## src/rtl/wb2ahb_pkg.sv

```systemverilog
// Shared AHB-Lite encodings for the Wishbone-to-AHB bridge.
package wb2ahb_pkg;
  localparam logic [1:0] HTRANS_IDLE   = 2'b00;
  localparam logic [1:0] HTRANS_BUSY   = 2'b01;
  localparam logic [1:0] HTRANS_NONSEQ = 2'b10;
  localparam logic [1:0] HTRANS_SEQ    = 2'b11;

  localparam logic [1:0] HRESP_OKAY  = 2'b00;
  localparam logic [1:0] HRESP_ERROR = 2'b01;
  localparam logic [1:0] HRESP_RETRY = 2'b10;
  localparam logic [1:0] HRESP_SPLIT = 2'b11;

  localparam logic [2:0] HSIZE_WORD    = 3'b010;
  localparam logic [2:0] HBURST_SINGLE = 3'b000;
endpackage

```

## src/rtl/wb2ahb.sv

```systemverilog
// Wishbone slave to AHB master bridge: one SINGLE word transfer per Wishbone
// cycle, with bounded re-issue on RETRY/SPLIT.
module wb2ahb
  import wb2ahb_pkg::*;
#(
  parameter int AWIDTH    = 16,
  parameter int DWIDTH    = 32,
  parameter int RETRY_MAX = 15
) (
  input  logic              clk_i,
  input  logic              rst_i,
  input  logic [AWIDTH-1:0] adr_i,
  input  logic [DWIDTH-1:0] dat_i,
  output logic [DWIDTH-1:0] dat_o,
  input  logic              we_i,
  input  logic              cyc_i,
  input  logic              stb_i,
  output logic              ack_o,
  output logic              err_o,
  output logic              hbusreq,
  input  logic              hgrant,
  output logic [AWIDTH-1:0] haddr,
  output logic [1:0]        htrans,
  output logic              hwrite,
  output logic [2:0]        hsize,
  output logic [2:0]        hburst,
  output logic [DWIDTH-1:0] hwdata,
  input  logic [DWIDTH-1:0] hrdata,
  input  logic              hready,
  input  logic [1:0]        hresp
);
  localparam int CW = $clog2(RETRY_MAX + 1);
  localparam logic [CW-1:0] RMAX = CW'(RETRY_MAX);

  typedef enum logic [2:0] {S_IDLE, S_REQ, S_ADDR, S_DATA, S_RESP} state_t;

  state_t            state;
  logic [AWIDTH-1:0] adr_q;
  logic [DWIDTH-1:0] dat_q;
  logic              we_q;
  logic [CW-1:0]     retry_cnt;

  assign hsize  = HSIZE_WORD;
  assign hburst = HBURST_SINGLE;

  always_ff @(posedge clk_i) begin
    if (rst_i) begin
      state     <= S_IDLE;
      adr_q     <= '0;
      dat_q     <= '0;
      we_q      <= 1'b0;
      retry_cnt <= '0;
      dat_o     <= '0;
      ack_o     <= 1'b0;
      err_o     <= 1'b0;
      hbusreq   <= 1'b0;
      haddr     <= '0;
      htrans    <= HTRANS_IDLE;
      hwrite    <= 1'b0;
      hwdata    <= '0;
    end else begin
      ack_o <= 1'b0;
      err_o <= 1'b0;
      case (state)
        S_IDLE: if (cyc_i && stb_i) begin
          adr_q     <= adr_i;
          dat_q     <= dat_i;
          we_q      <= we_i;
          retry_cnt <= '0;
          hbusreq   <= 1'b1;
          state     <= S_REQ;
        end
        S_REQ: begin
          if (!cyc_i) begin
            hbusreq <= 1'b0;
            state   <= S_IDLE;
          end else if (hgrant && hready) begin
            htrans <= HTRANS_NONSEQ;
            haddr  <= adr_q;
            hwrite <= we_q;
            state  <= S_ADDR;
          end
        end
        S_ADDR: if (hready) begin
          htrans  <= HTRANS_IDLE;
          hbusreq <= 1'b0;
          hwdata  <= dat_q;
          state   <= S_DATA;
        end
        S_DATA: if (hready) begin
          // An abandoned Wishbone cycle still lets the AHB transfer finish,
          // but nothing is reported back.
          case (hresp)
            HRESP_OKAY: begin
              ack_o <= cyc_i;
              if (cyc_i && !we_q) dat_o <= hrdata;
              state <= S_RESP;
            end
            HRESP_ERROR: begin
              err_o <= cyc_i;
              state <= S_RESP;
            end
            default: begin
              if (retry_cnt == RMAX) begin
                err_o <= cyc_i;
                state <= S_RESP;
              end else begin
                retry_cnt <= retry_cnt + 1'b1;
                hbusreq   <= 1'b1;
                state     <= S_REQ;
              end
            end
          endcase
        end
        S_RESP: state <= S_IDLE;
        default: state <= S_IDLE;
      endcase
    end
  end
endmodule

```

## config.mk

```make
export PLATFORM = ihp-sg13g2
export DESIGN_NAME = wb2ahb
export DESIGN_NICKNAME = d
export VERILOG_FILES = /design/src/rtl/wb2ahb_pkg.sv /design/src/rtl/wb2ahb.sv
export SDC_FILE = /design/constraint.sdc
export NUM_CORES = 1
export LEC_CHECK = 0
export BUFFER_PORTS_ARGS = -buffer_cell sg13g2_buf_4
export CORE_UTILIZATION = 48
export CTS_CLUSTER_DIAMETER = 60
export DETAILED_ROUTE_END_ITERATION = 6
export GPL_TIMING_DRIVEN = 1
export PLACE_DENSITY_LB_ADDON = 0.25
export SLEW_MARGIN = 10
export SYNTH_ARGS = -nofsm -noshare
export SYNTH_HDL_FRONTEND = slang
export SYNTH_SLANG_ARGS = --single-unit
```

## constraint.sdc

```tcl
create_clock -name clk_i -period 1.2 [get_ports clk_i]
set_clock_uncertainty 0.1 [all_clocks]
set_input_delay 0.24 -clock clk_i [delete_from_list [all_inputs] [get_ports clk_i]]
set_output_delay 0.24 -clock clk_i [all_outputs]
set_load 0.02 [all_outputs]
```

[Yosys cells after proc, flatten, opt, wreduce, memory -nomap -nowiden]
Cells that the tools add are included.
Cells by class
  add/subtract/negate cells: 1
  eq/ne operators: 14
  multiplexer cells: 26
  bitwise logic cells: 3
  reductions and logical operators: 20
Operator list (count)
  two-way mux 3 bit: 7
  two-way mux 4 bit: 4
  != test 2 bit, second input constant: 8
  case mux 3 bit (4 select lines): 1
  AND reduction 4 bit: 3
  case mux 4 bit (2 select lines): 1
  two-way mux 1 bit: 7
  AND reduction 7 bit: 1
  == test 3 x 2 -> 1 bit, second input constant: 2
  two-way mux 2 bit: 3
  AND reduction 5 bit: 1
  adder 4 x 1 -> 4 bit, second input constant: 1
  == test 4 bit, second input constant: 1
  case mux 1 bit (4 select lines): 1
  case mux 2 bit (2 select lines): 1
  AND reduction 2 bit: 2
  nonzero test 2 bit: 2
  nonzero test 4 bit: 1
  OR reduction 4 bit: 1
  == test 3 x 1 -> 1 bit, second input constant: 1
  logical AND 1 bit: 3
  logical NOT 3 bit: 1
  != test 3 bit, second input constant: 1
  NOT 1 bit: 3
  other kinds (7): 7
Storage, ports and cells
  bits in registers: 142
  bits of input ports: 89
  output and inout bits: 92

[Longest topological paths before layout]
Gate-level depths: netlist (run 1).
  depth in word-level cells: 5
  gate-level depth with buffers: 8
  gate-level depth less buffers: 4

[Worst setup path after synthesis (run 1)]
Ideal clock, no wire load.
  path type: input port to flip-flop
  start: input port hresp[1]
  end: register dat_o[0]
  arrival time: 0.931 ns
  required time: 0.974 ns
  path slack: 0.043 ns
  stages on the path: 7
  buffers on the path: 3
  path through: buf_2 -> nor3_1 -> and4_1 -> buf_2 -> buf_4 -> nand2_1 -> a21oi_1
On the way
  word-level cells in the longest chain between the ends: 2
Ends and longest elaborated chain
  from (decl): RTL line wb2ahb.sv:30  | input logic [1:0] hresp
  logical NOT 2 bit: RTL line wb2ahb.sv:93  | case (hresp)
  AND reduction 4 bit (no source line)
  to (signal assigned): RTL line wb2ahb.sv:96  | if (cyc_i && !we_q) dat_o <= hrdata;
  to (decl): RTL line wb2ahb.sv:14  | output logic [DWIDTH-1:0] dat_o,
Every way passes these cells.
A chain may end at the register's enable or synchronous reset.

[Final worst setup path (run 1)]
  start: register we_q
  end: register dat_o[2]
On the way
  word-level cells in the longest chain between the ends: 3
Ends and longest elaborated chain
  from (decl): RTL line wb2ahb.sv:40  | logic we_q;
  from (signal assigned): RTL line wb2ahb.sv:68  | we_q <= we_i;
  logical NOT 1 bit: RTL line wb2ahb.sv:96
  logical AND 1 bit: RTL line wb2ahb.sv:96
  AND reduction 4 bit (no source line)
Every way passes these cells.

==> results.md, run 1 <==
* Outcome: complete, but fails checks
* Failing checks: max-fanout violations, negative setup slack
* Most frequent cells in the layout: 264 x nand2_1, 189 x buf_4, 142 x tiehi, 140 x dfrbpq_1, 137 x a21oi_1
* Wirelength per Cell at 24.7 um
* CTS Sinks at 141
* Vias in the first global route at 6373
* Area of the mapped netlist at 11300 um2
* Slew @ Worst Pin at 0.199 ns
* Area leader, netlist: dfrbpq_1
* Worst Reg-to-Reg Cells at 7
* CTS buffer count at 49
* Hold Path Depth at 3
* Final WS setup at -0.00426 ns
* Yosys warns at 1
* CP endpoint kind: register
* Crit-path cells: nor3_1 -> buf_2 -> and4_1 -> buf_8 -> buf_2 -> nand2_1 -> a21oi_2
* Synthesized instance count at 668
* WP buf/inv at 3
* Setup CP Type: register to register
* Max-slew headroom at 0.921
* Hold path endpoint: hwdata[27]
* Final hold violations at 0
* Seq/Total Area, Yosys at 0.611
* Well Taps at 0
* Cell family with most CP delay: simple AND/OR/NAND/NOR gates
* Crit path depth at 7
* Ranking of synthesized cells by area: dfrbpq_1 61%, nand2_1 17%, a21oi_1 11%, buf_2 2.1%, buf_1 1.7%
* Filler cell count at 844
* I/O Buffers at 173
* FP Rows at 40
* Global route total overflow at 0
* Crit path max fanout at 7
* DRT Wirelength at 29.5 mm
* Required time of the critical path at 1.33 ns
* Initial Util at 0.488
* Synth Register Bits at 141
* Diodes inserted at 0
* Metal3 WL at 12.2 mm
* Main synth FF type: dfrbpq_1
* Antenna Violating Nets Remaining at 0
* TritonCTS clock tree: built
* Post-Place Worst Slack at -0.0601 ns
* Slew Viols, Final at 0
* Core box area at 23200 um2
* Total Neg Setup Slack at -0.00426 ns
* Largest net degree at the start of global routing at 17
* H-Tree Depth at 5
* Initial DRC Count at 454
* Area growth syn-to-layout at 64.8%
* Metal4 Wirelength at 944 um
* Final Cell Area at 18600 um2
* Die Span Y at 188 um
* Overall global routing resource usage at 0.112
* Post-DP HPWL at 19.8 mm
* Wl on Metal2 at 16.4 mm
* CTS Root Buffer Type: buf_8
* CP Data Arrival Time at 1.34 ns
* Reg2Reg Setup Slack at -0.004 ns
* Period minus WS final at 1.20 ns
* Leakage at 472 nW
* RSZ-0062 raised after global routing: true
* Peak Freq at 830 MHz
* Max Cap Viol at 0
* First-pass GRT wire length at 45.2 mm
* Drt pass-1 iters at 5
* CTS clk-pin slew, worst paths at 0.03 ns
* CP peak stage delay at 0.18 ns
* Share of cells above drive strength 1 at 0.246
* Worst skew pair latency at 0.37 ns
* Clk buf depth at 3
* Crit start category: register
* Nets at 1271
* Via density at 5.14
* Post-layout util at 0.804
* Max-fanout violation count at 1
* Setup violators final at 1
* Crit-path most repeated cell: buf_2
* Post-DP Area at 15500 um2
* Netlist cell types at 31
* Hold Path Class: input port to register
* Initial antenna violation count at 0
* Crit Reg-Reg Startpoint: we_q
* GP Congestion at 0.583
* Worst path slowest cell: and4_1
* Final period util at 1.00
* Commonest non-fill, non-tap cell in the layout: nand2_1
* FF-to-FF End: dat_o[2]
* Top cell type's share of synthesized area at 0.611
* Power density over the cells at 768 nW/um2
* Synthesized area per cell at 16.9 um2
* DRC at 0
* Die footprint at 35500 um2
* IO Pins at 181
* Total power at 14.3 mW
* VDD IR max at 0.0234 V
* Via count at 6136
* Chip width at 188 um
* Hold_sp: rst_i
power breakdown:
group | switching (mW) | internal [mW]
sequential | 0.100 | 6.74
clock | 1.72 | 3.98
combinational | 0.849 | 0.922
layer usage:
layer,vias up,part of all wire,global-route usage
Metal5,-,0,0
Metal4,0,0.032,0.00402
Metal3,140,0.41,0.164
Metal2,2801,0.55,0.294
Metal1,3195,-,-
state kept, by name, indices dropped and copies added (netlist names):
name       count
state          3
dat_q         32
retry_cnt      4
hbusreq        1
htrans         1
haddr         16
hwrite         1
ack_o          1
dat_o         32
adr_q         16
we_q           1
hwdata        32
err_o          1
cell usage after synthesis, types with 4 or more instances:
cell type	count
nand3_1	4
inv_1	7
nor4_1	6
buf_4	7
buf_2	26
nand3b_1	4
nor2_1	7
nand4_1	5
dfrbpq_1	141
buf_1	26
nand2_1	266
a21oi_1	139
nor2b_1	5
worst max-delay path by stage:
| stage | start | to |
|---|---|---|
| floorplan | hresp[1] | dat_o[0] |
| global placement | cyc_i | haddr[15] |
| detailed placement | hresp[1] | dat_o[21] |
| CTS | state[0] | dat_o[3] |
| global route | we_q | dat_o[2] |
| finish | we_q | dat_o[2] |
worst register-to-register path: cells and delay by family (launching register included):
kind,cells,stage delay (ns)
compound gates,1,0.09
buf+inv,3,0.32
flops,1,0.17
simple gates,3,0.40
logic make-up after synthesis:
logic type | after synthesis | synth area share
other cells | 2 | 0.00128
buf+inv | 68 | 0.0560
simple gates | 309 | 0.209
flops | 141 | 0.611
xor+xnor | 1 | 0.00128
mux | 2 | 0.00321
compound gates | 145 | 0.118
area by class of cell:
class / count / area, um2 / area share
Sequential cell: 141 / 6910 / 0.371
Timing Repair Buffer: 378 / 5230 / 0.281
Clock inverter: 13 / 70.8 / 0.00380
Tie cell: 148 / 1070 / 0.0577
Inverter: 7 / 38.1 / 0.00205
Clock buffer: 49 / 1500 / 0.0808
Multi-Input combinational cell: 457 / 3800 / 0.204
what timing repair did:
action	in CTS	in global routing
resized for setup	1	16
cloned	0	0
setup endpoints to repair	1	108
setup buffers	0	11
pin swaps	0	5
hold endpoints to repair	82	0
hold buffers	82	0
per-stage QoR:
stage / hold WS, ns / instances
global route: 0.0433 / 1193
detailed placement: 0.180 / 1038
CTS: 0.0354 / 1182
finish: 0.0436 / 1193
global placement: 0.174 / 1038
floorplan: 0.173 / 814
Power figures use the tool's default switching activity.
==> run 2: changes to the inputs <==
ABC_AREA = 1   (was unset)
==> run 2 against run 1 <==
  * The run still ends with max-fanout violations, negative setup slack unresolved
  * Clock power about the same
  * First-iteration DRC count down 24%
  * Power down 5.3%
  * Setup slack worse by 0.077 ns
  * Fmax down 6.0%
  * Critical path depth up 2
  * Synthesized cell count down 0.60%
  * Sequential share of layout area down 1.0 points
  * Final area up 2.8%
  * Global-route usage down 0.91 points
  * Utilization up 1.5 points
  * Wire length down 1.9%
  * Critical path type is now input port to register
  * Critical endpoint is now dat_o[6]
  * Largest cell class unchanged
  * Highest routed layer is now Metal5
==> results.md, run 2 <==
* Synthesized instance count at 664
* Vias in the first global route at 6332
* Area leader, netlist: dfrbpq_1
* Top cell type's share of synthesized area at 0.597
* Yosys warns at 1
* Drt pass-1 iters at 4
* I/O Buffers at 173
* Overall global routing resource usage at 0.102
* Top cells by count, synth: 141 x dfrbpq_1, 135 x inv_1, 130 x o21ai_1, 110 x a21oi_1, 28 x a21oi_2
* Global route total overflow at 0
* Max-fanout violation count at 1
* Setup CP Type: input port to register
* First-pass GRT wire length at 42.6 mm
* Max-slew headroom at 0.908
* FF-to-FF End: state[0]
* Hold_sp: adr_i[11]
* Via count at 6125
* Diodes inserted at 0
* Slew Viols, Final at 0
* Initial Util at 0.495
* CP endpoint kind: register
* Slew @ Worst Pin at 0.230 ns
* Final WS setup at -0.0816 ns
* Max Cap Viol at 0
* Crit path max fanout at 7
* CTS Sinks at 141
* IO Pins at 181
* Share of cells above drive strength 1 at 0.292
* Clk buf depth at 3
* Metal4 Wirelength at 985 um
* Crit start category: input port
* Min Hold Slack at 0.0207 ns
* CTS clk-pin slew, worst paths at 0.03 ns
* Seq/Total Area, Yosys at 0.597
* Most frequent cells in the layout: 187 x buf_4, 147 x inv_1, 142 x tiehi, 138 x dfrbpq_1, 130 x o21ai_1
* Core box area at 23400 um2
* Ranking of synthesized cells by area: dfrbpq_1 60%, o21ai_1 10%, a21oi_1 8.6%, inv_1 6.4%, a21oi_2 3.5%
* Period minus WS final at 1.28 ns
* Synth Register Bits at 141
* Worst skew pair latency at 0.37 ns
* DRC at 0
* Final period util at 1.07
* Cell with the most instances after synthesis: dfrbpq_1
* CTS buffer count at 49
* Metal3 WL at 10.9 mm
* DRT Wirelength at 28.9 mm
* Setup violators final at 41
* Synthesized area per cell at 17.4 um2
* Hold path endpoint: adr_q[11]
* Worst Reg-to-Reg Cells at 10
* Post-Layout Cell Count at 1216
* Sequential share of power at 0.496
* CP peak stage delay at 0.37 ns
* Inst Count DP at 1049
* TritonCTS clock tree: built
* Sw Share at 0.172
* Leakage at 477 nW
* Hold Path Depth at 3
* Worst path slowest cell: dlygate4sd3_1
* P_sw at 2.33 mW
* VDD IR max at 0.0103 V
* Die Span Y at 190 um
* Die footprint at 36200 um2
* Crit-path cells: dlygate4sd3_1 -> buf_8 -> inv_1 -> nor4_2 -> buf_8 -> buf_16 -> buf_1 -> o21ai_1 -> a21oi_2
* Pint at 11.2 mW
* Required time of the critical path at 1.35 ns
* Filler cell count at 795
* FP Rows at 40
* Hold Path Class: input port to register
* Crit Reg-Reg Startpoint: state[0]
* RSZ-0062 raised after global routing: true
* Well Taps at 0
* CTS Root Buffer Type: buf_8
* Area of the mapped netlist at 11600 um2
* Post-DP HPWL at 18.1 mm
* Crit-path most repeated cell: buf_8
* Initial antenna violation count at 0
* Via density at 5.04
* Commonest non-fill, non-tap cell in the layout: buf_4
* Reg2Reg Setup Slack at -0.07 ns
* Initial DRC Count at 343
* Chip width at 190 um
* Power density over the cells at 707 nW/um2
* Outcome: complete, but fails checks
* H-Tree Depth at 5
* Main synth FF type: dfrbpq_1
* CP Data Arrival Time at 1.43 ns
* Antenna Violating Nets Remaining at 0
* Netlist cell types at 28
* Wl on Metal2 at 17.1 mm
* Final hold violations at 0
* Nets at 1294
* Cell family with most CP delay: buffers and inverters
* Largest net degree at the start of global routing at 17
* Wirelength per Cell at 23.8 um
* Failing checks: max-fanout violations, negative setup slack
* Clock power share at 0.421
* WP buf/inv at 6
* Peak Freq at 780 MHz
* GP Congestion at 0.564
* Combinational share of power at 0.083
* Area growth syn-to-layout at 65.7%
* Total power at 13.5 mW
* Regs by FF count: dat_o x32, dat_q x32, hwdata x32
-- run 2: cell count changes after synthesis, sizes merged, moves of 5 or more --
cell   previous run  this run
nand2           266        24
inv               7       139
o21ai             2       130
nand3             4        13
buf              61        53
nand4             5         0
nor4              6         1
-- run 2: area by class of cell --
class	instances	area, um2	share of cell area
Inverter	139	780	0.0407
Timing Repair Buffer	397	5600	0.293
Clock buffer	49	1500	0.0785
Tie cell	148	1070	0.0561
Multi-Input combinational cell	329	3210	0.168
Clock inverter	13	70.8	0.00369
Sequential cell	141	6910	0.361
-- run 2: metal layers --
metal	part of all wire	global-route usage
Metal4	0.034	0.00419
Metal5	0.00024	0
Metal3	0.38	0.142
Metal2	0.59	0.280
-- run 2: cell families after synthesis --
family          after synthesis  share of synthesized area
compound gates              269                      0.225
buf+inv                     192                      0.131
flops                       141                      0.597
simple gates                 59                     0.0450
other cells                   2                    0.00126
xor+xnor                      1                    0.00126
-- run 2: repair_timing --
item | in CTS | in global routing
endpoints found under the setup margin | 65 | 109
setup buffers | 12 | 18
gates resized for setup | 25 | 55
endpoints found under the hold margin | 86 | 0
hold buffers | 81 | 0
pin swaps | 4 | 22
-- run 2: per-stage QoR --
stage          TNS (ns)   util  worst slack (ns)  area (um2)
4_1_cts          -0.524  0.802           -0.0379       18700
3_5_place_dp      -8.07  0.668            -0.314       15600
5_1_grt           -7.08  0.820            -0.150       19200
3_3_place_gp      -4.33  0.666            -0.160       15600
6_report          -1.17  0.820           -0.0816       19200
2_1_floorplan         0      -            0.0975       12600
-- run 2: worst max path at each step --
| stage | startpoint | endpoint | slack (ns) | cells after the start |
|---|---|---|---|---|
| after floorplan | hresp[1] | dat_o[10] | 0.1 | 7 |
| after global placement | hresp[1] | dat_o[7] | -0.16 | 8 |
| after detailed placement | hresp[1] | dat_o[16] | -0.31 | 9 |
| after CTS | state[0] | dat_o[21] | -0.04 | 8 |
| after global routing | state[0] | state[0] | -0.15 | 10 |
| final | hready | dat_o[6] | -0.08 | 9 |
-- run 2: power groups by stage --
stage | clock (mW) | sequential (mW) | combinational (mW)
finish | 5.70 | 6.72 | 1.13
global route | 5.99 | 6.73 | 1.23
CTS | 5.73 | 6.72 | 1.03
detailed placement | 0 | 6.76 | 0.814
global placement | 0 | 6.76 | 0.799
floorplan | 0 | 6.77 | 0.422
-- run 2: tightest hold or removal path: stages --
cell,delay [ns]
buf_4,0.06
o21ai_1,0.11
a21oi_1,0.05
==> run 3: changes to the inputs <==
PLACE_DENSITY = 0.86   (was unset)
PLACE_DENSITY_LB_ADDON = unset   (was 0.25)
==> run 3 against run 2 <==
  * The flow still finishes with violations (max-fanout violations, negative setup slack)
  * Fmax shrank 1.1%
  * Via count rose by 3.7%
  * Wire length up 6.4%
  * Flip-flop and latch count unchanged
  * Worst hold slack improved by 0.021 ns
  * Sequential power barely moved
  * Sequential share of layout area decreased by 0.79 points
  * Critical path type is now register to register
  * Critical endpoint is now hbusreq
  * Largest power group unchanged
  * Highest routed layer unchanged
==> results.md, run 3 (synthesis results as in run 2) <==
* Outcome: complete, but fails checks
* Failing checks: max-fanout violations, negative setup slack
* Via density at 5.30
* Die footprint at 36200 um2
* Clk buf depth at 3
* Die Span Y at 190 um
* Post-Place Worst Slack at -0.121 ns
* DRC at 0
* Worst skew pair latency at 0.37 ns
* CP Data Arrival Time at 1.44 ns
* Min Hold Slack at 0.0414 ns
* Initial Util at 0.495
* Diodes inserted at 0
* CTS Sinks at 141
* Initial DRC Count at 425
* Hold Path Class: input port to register
* First-pass GRT wire length at 44.4 mm
* CTS clk-pin slew, worst paths at 0.03 ns
* Setup CP Type: register to register
* TritonCTS clock tree: built
* Peak Freq at 772 MHz
* Final WS setup at -0.0960 ns
* VDD IR max at 0.0201 V
* Crit start category: register
* Setup violators final at 22
* RSZ-0062 raised after global routing: true
* Commonest non-fill, non-tap cell in the layout: buf_4
* Vias in the first global route at 6236
* CTS Root Buffer Type: buf_8
* CTS buffer count at 49
* Slew Viols, Final at 0
* Max-slew headroom at 0.915
* Post-Layout Cell Count at 1197
* Nets at 1275
* Wl on Metal2 at 18.4 mm
* FF-to-FF End: hbusreq
* Final hold violations at 0
* Hold path endpoint: we_q
* Core box area at 23400 um2
* FP Rows at 40
* Antenna Violating Nets Remaining at 0
* Drt pass-1 iters at 5
* Initial antenna violation count at 0
* Slew @ Worst Pin at 0.214 ns
* Worst Reg-to-Reg Cells at 9
* Post-DP HPWL at 18.8 mm
* Area growth syn-to-layout at 69.4%
* Most frequent cells in the layout: 184 x buf_4, 147 x inv_1, 142 x tiehi, 138 x dfrbpq_1, 130 x o21ai_1
* Wirelength per Cell at 25.7 um
* Filler cell count at 683
* Leakage at 483 nW
* Required time of the critical path at 1.35 ns
* Metal3 WL at 10.3 mm
* Max-fanout violation count at 1
* Largest net degree at the start of global routing at 17
* Reg2Reg Setup Slack at -0.1 ns
* Post-DP Area at 15500 um2
* Max Cap Viol at 0
* Hold_sp: we_i
* Regs by FF count: dat_o x32, dat_q x32, hwdata x32
* Global route total overflow at 0
* Overall global routing resource usage at 0.109
* Power density over the cells at 700 nW/um2
* Well Taps at 0
* Final period util at 1.08
* Period minus WS final at 1.30 ns
* CP endpoint kind: register
* IO Pins at 181
* Inst Count DP at 1026
* DRT Wirelength at 30.8 mm
* Crit path max fanout at 4
* Post-layout util at 0.838
* Crit Reg-Reg Startpoint: state[0]
* GP Congestion at 0.545
* Hold Path Depth at 3
* Share of cells above drive strength 1 at 0.311
* H-Tree Depth at 5
* Metal4 Wirelength at 2.07 mm
* Final Cell Area at 19600 um2
* Via count at 6349
* I/O Buffers at 173
* Chip width at 190 um
## run 3: cell types whose count changed in the layout (fill, tap and decap cells not counted), moves of 2 or more
cell     previous run  this run
buf_4             187       184
a21oi_2            35        40
buf_8              64        60
a21oi_1           103        98
buf_16             18        34
buf_2              26        28
buf_1              70        39
## run 3: worst max path at each step
stage,from,end,cells past startpoint
finish,state[0],hbusreq,9
global route,state[0],hbusreq,9
CTS,state[0],dat_o[29],9
detailed placement,hresp[1],dat_o[29],9
global placement,hresp[1],dat_o[25],9
floorplan,hresp[1],dat_o[10],7
## run 3: what timing repair did
item	4_1_cts	5_1_grt
resized for setup	7	112
setup buffers	8	20
hold endpoints to repair	87	0
hold buffers	82	0
endpoints found under the setup margin	52	122
pin swaps	3	37
## run 3: worst max-delay path, cell delays in order, from the launching register on
cell,delay (ns)
dfrbpq_2,0.21
buf_8,0.09
nor2_2,0.04
nand3_1,0.07
buf_1,0.10
nand3_1,0.16
nor2b_1,0.17
nand2_1,0.09
nand2b_1,0.05
nor2b_1,0.09
## run 3: layout make-up
class | count | area, um2 | area share
sequential | 141 | 6910 | 0.353
clock inverter | 13 | 70.8 | 0.00361
multi-input combinational | 329 | 3240 | 0.165
tie | 148 | 1070 | 0.0549
timing repair buffer | 378 | 6000 | 0.306
clock buffer | 49 | 1500 | 0.0768
inverter | 139 | 780 | 0.0398
## run 3: through the flow
stage	power [mW]	TNS (ns)
2_1_floorplan	7.19	0
3_3_place_gp	7.54	-2.23
3_5_place_dp	7.57	-2.56
4_1_cts	13.4	-0.0342
5_1_grt	14.1	-5.24
6_report	13.7	-0.623
## run 3: metal layers
layer	track usage	part of all wire
Metal5	0	0.0011
Metal4	0.00838	0.067
Metal3	0.132	0.33
Metal2	0.317	0.60
## run 3: report_power, final
group	total, mW	internal [mW]	switching [mW]
Combinational	1.26	0.678	0.582
Clock	5.73	3.98	1.75
Sequential	6.72	6.64	0.0832
Total	13.7	11.3	2.41
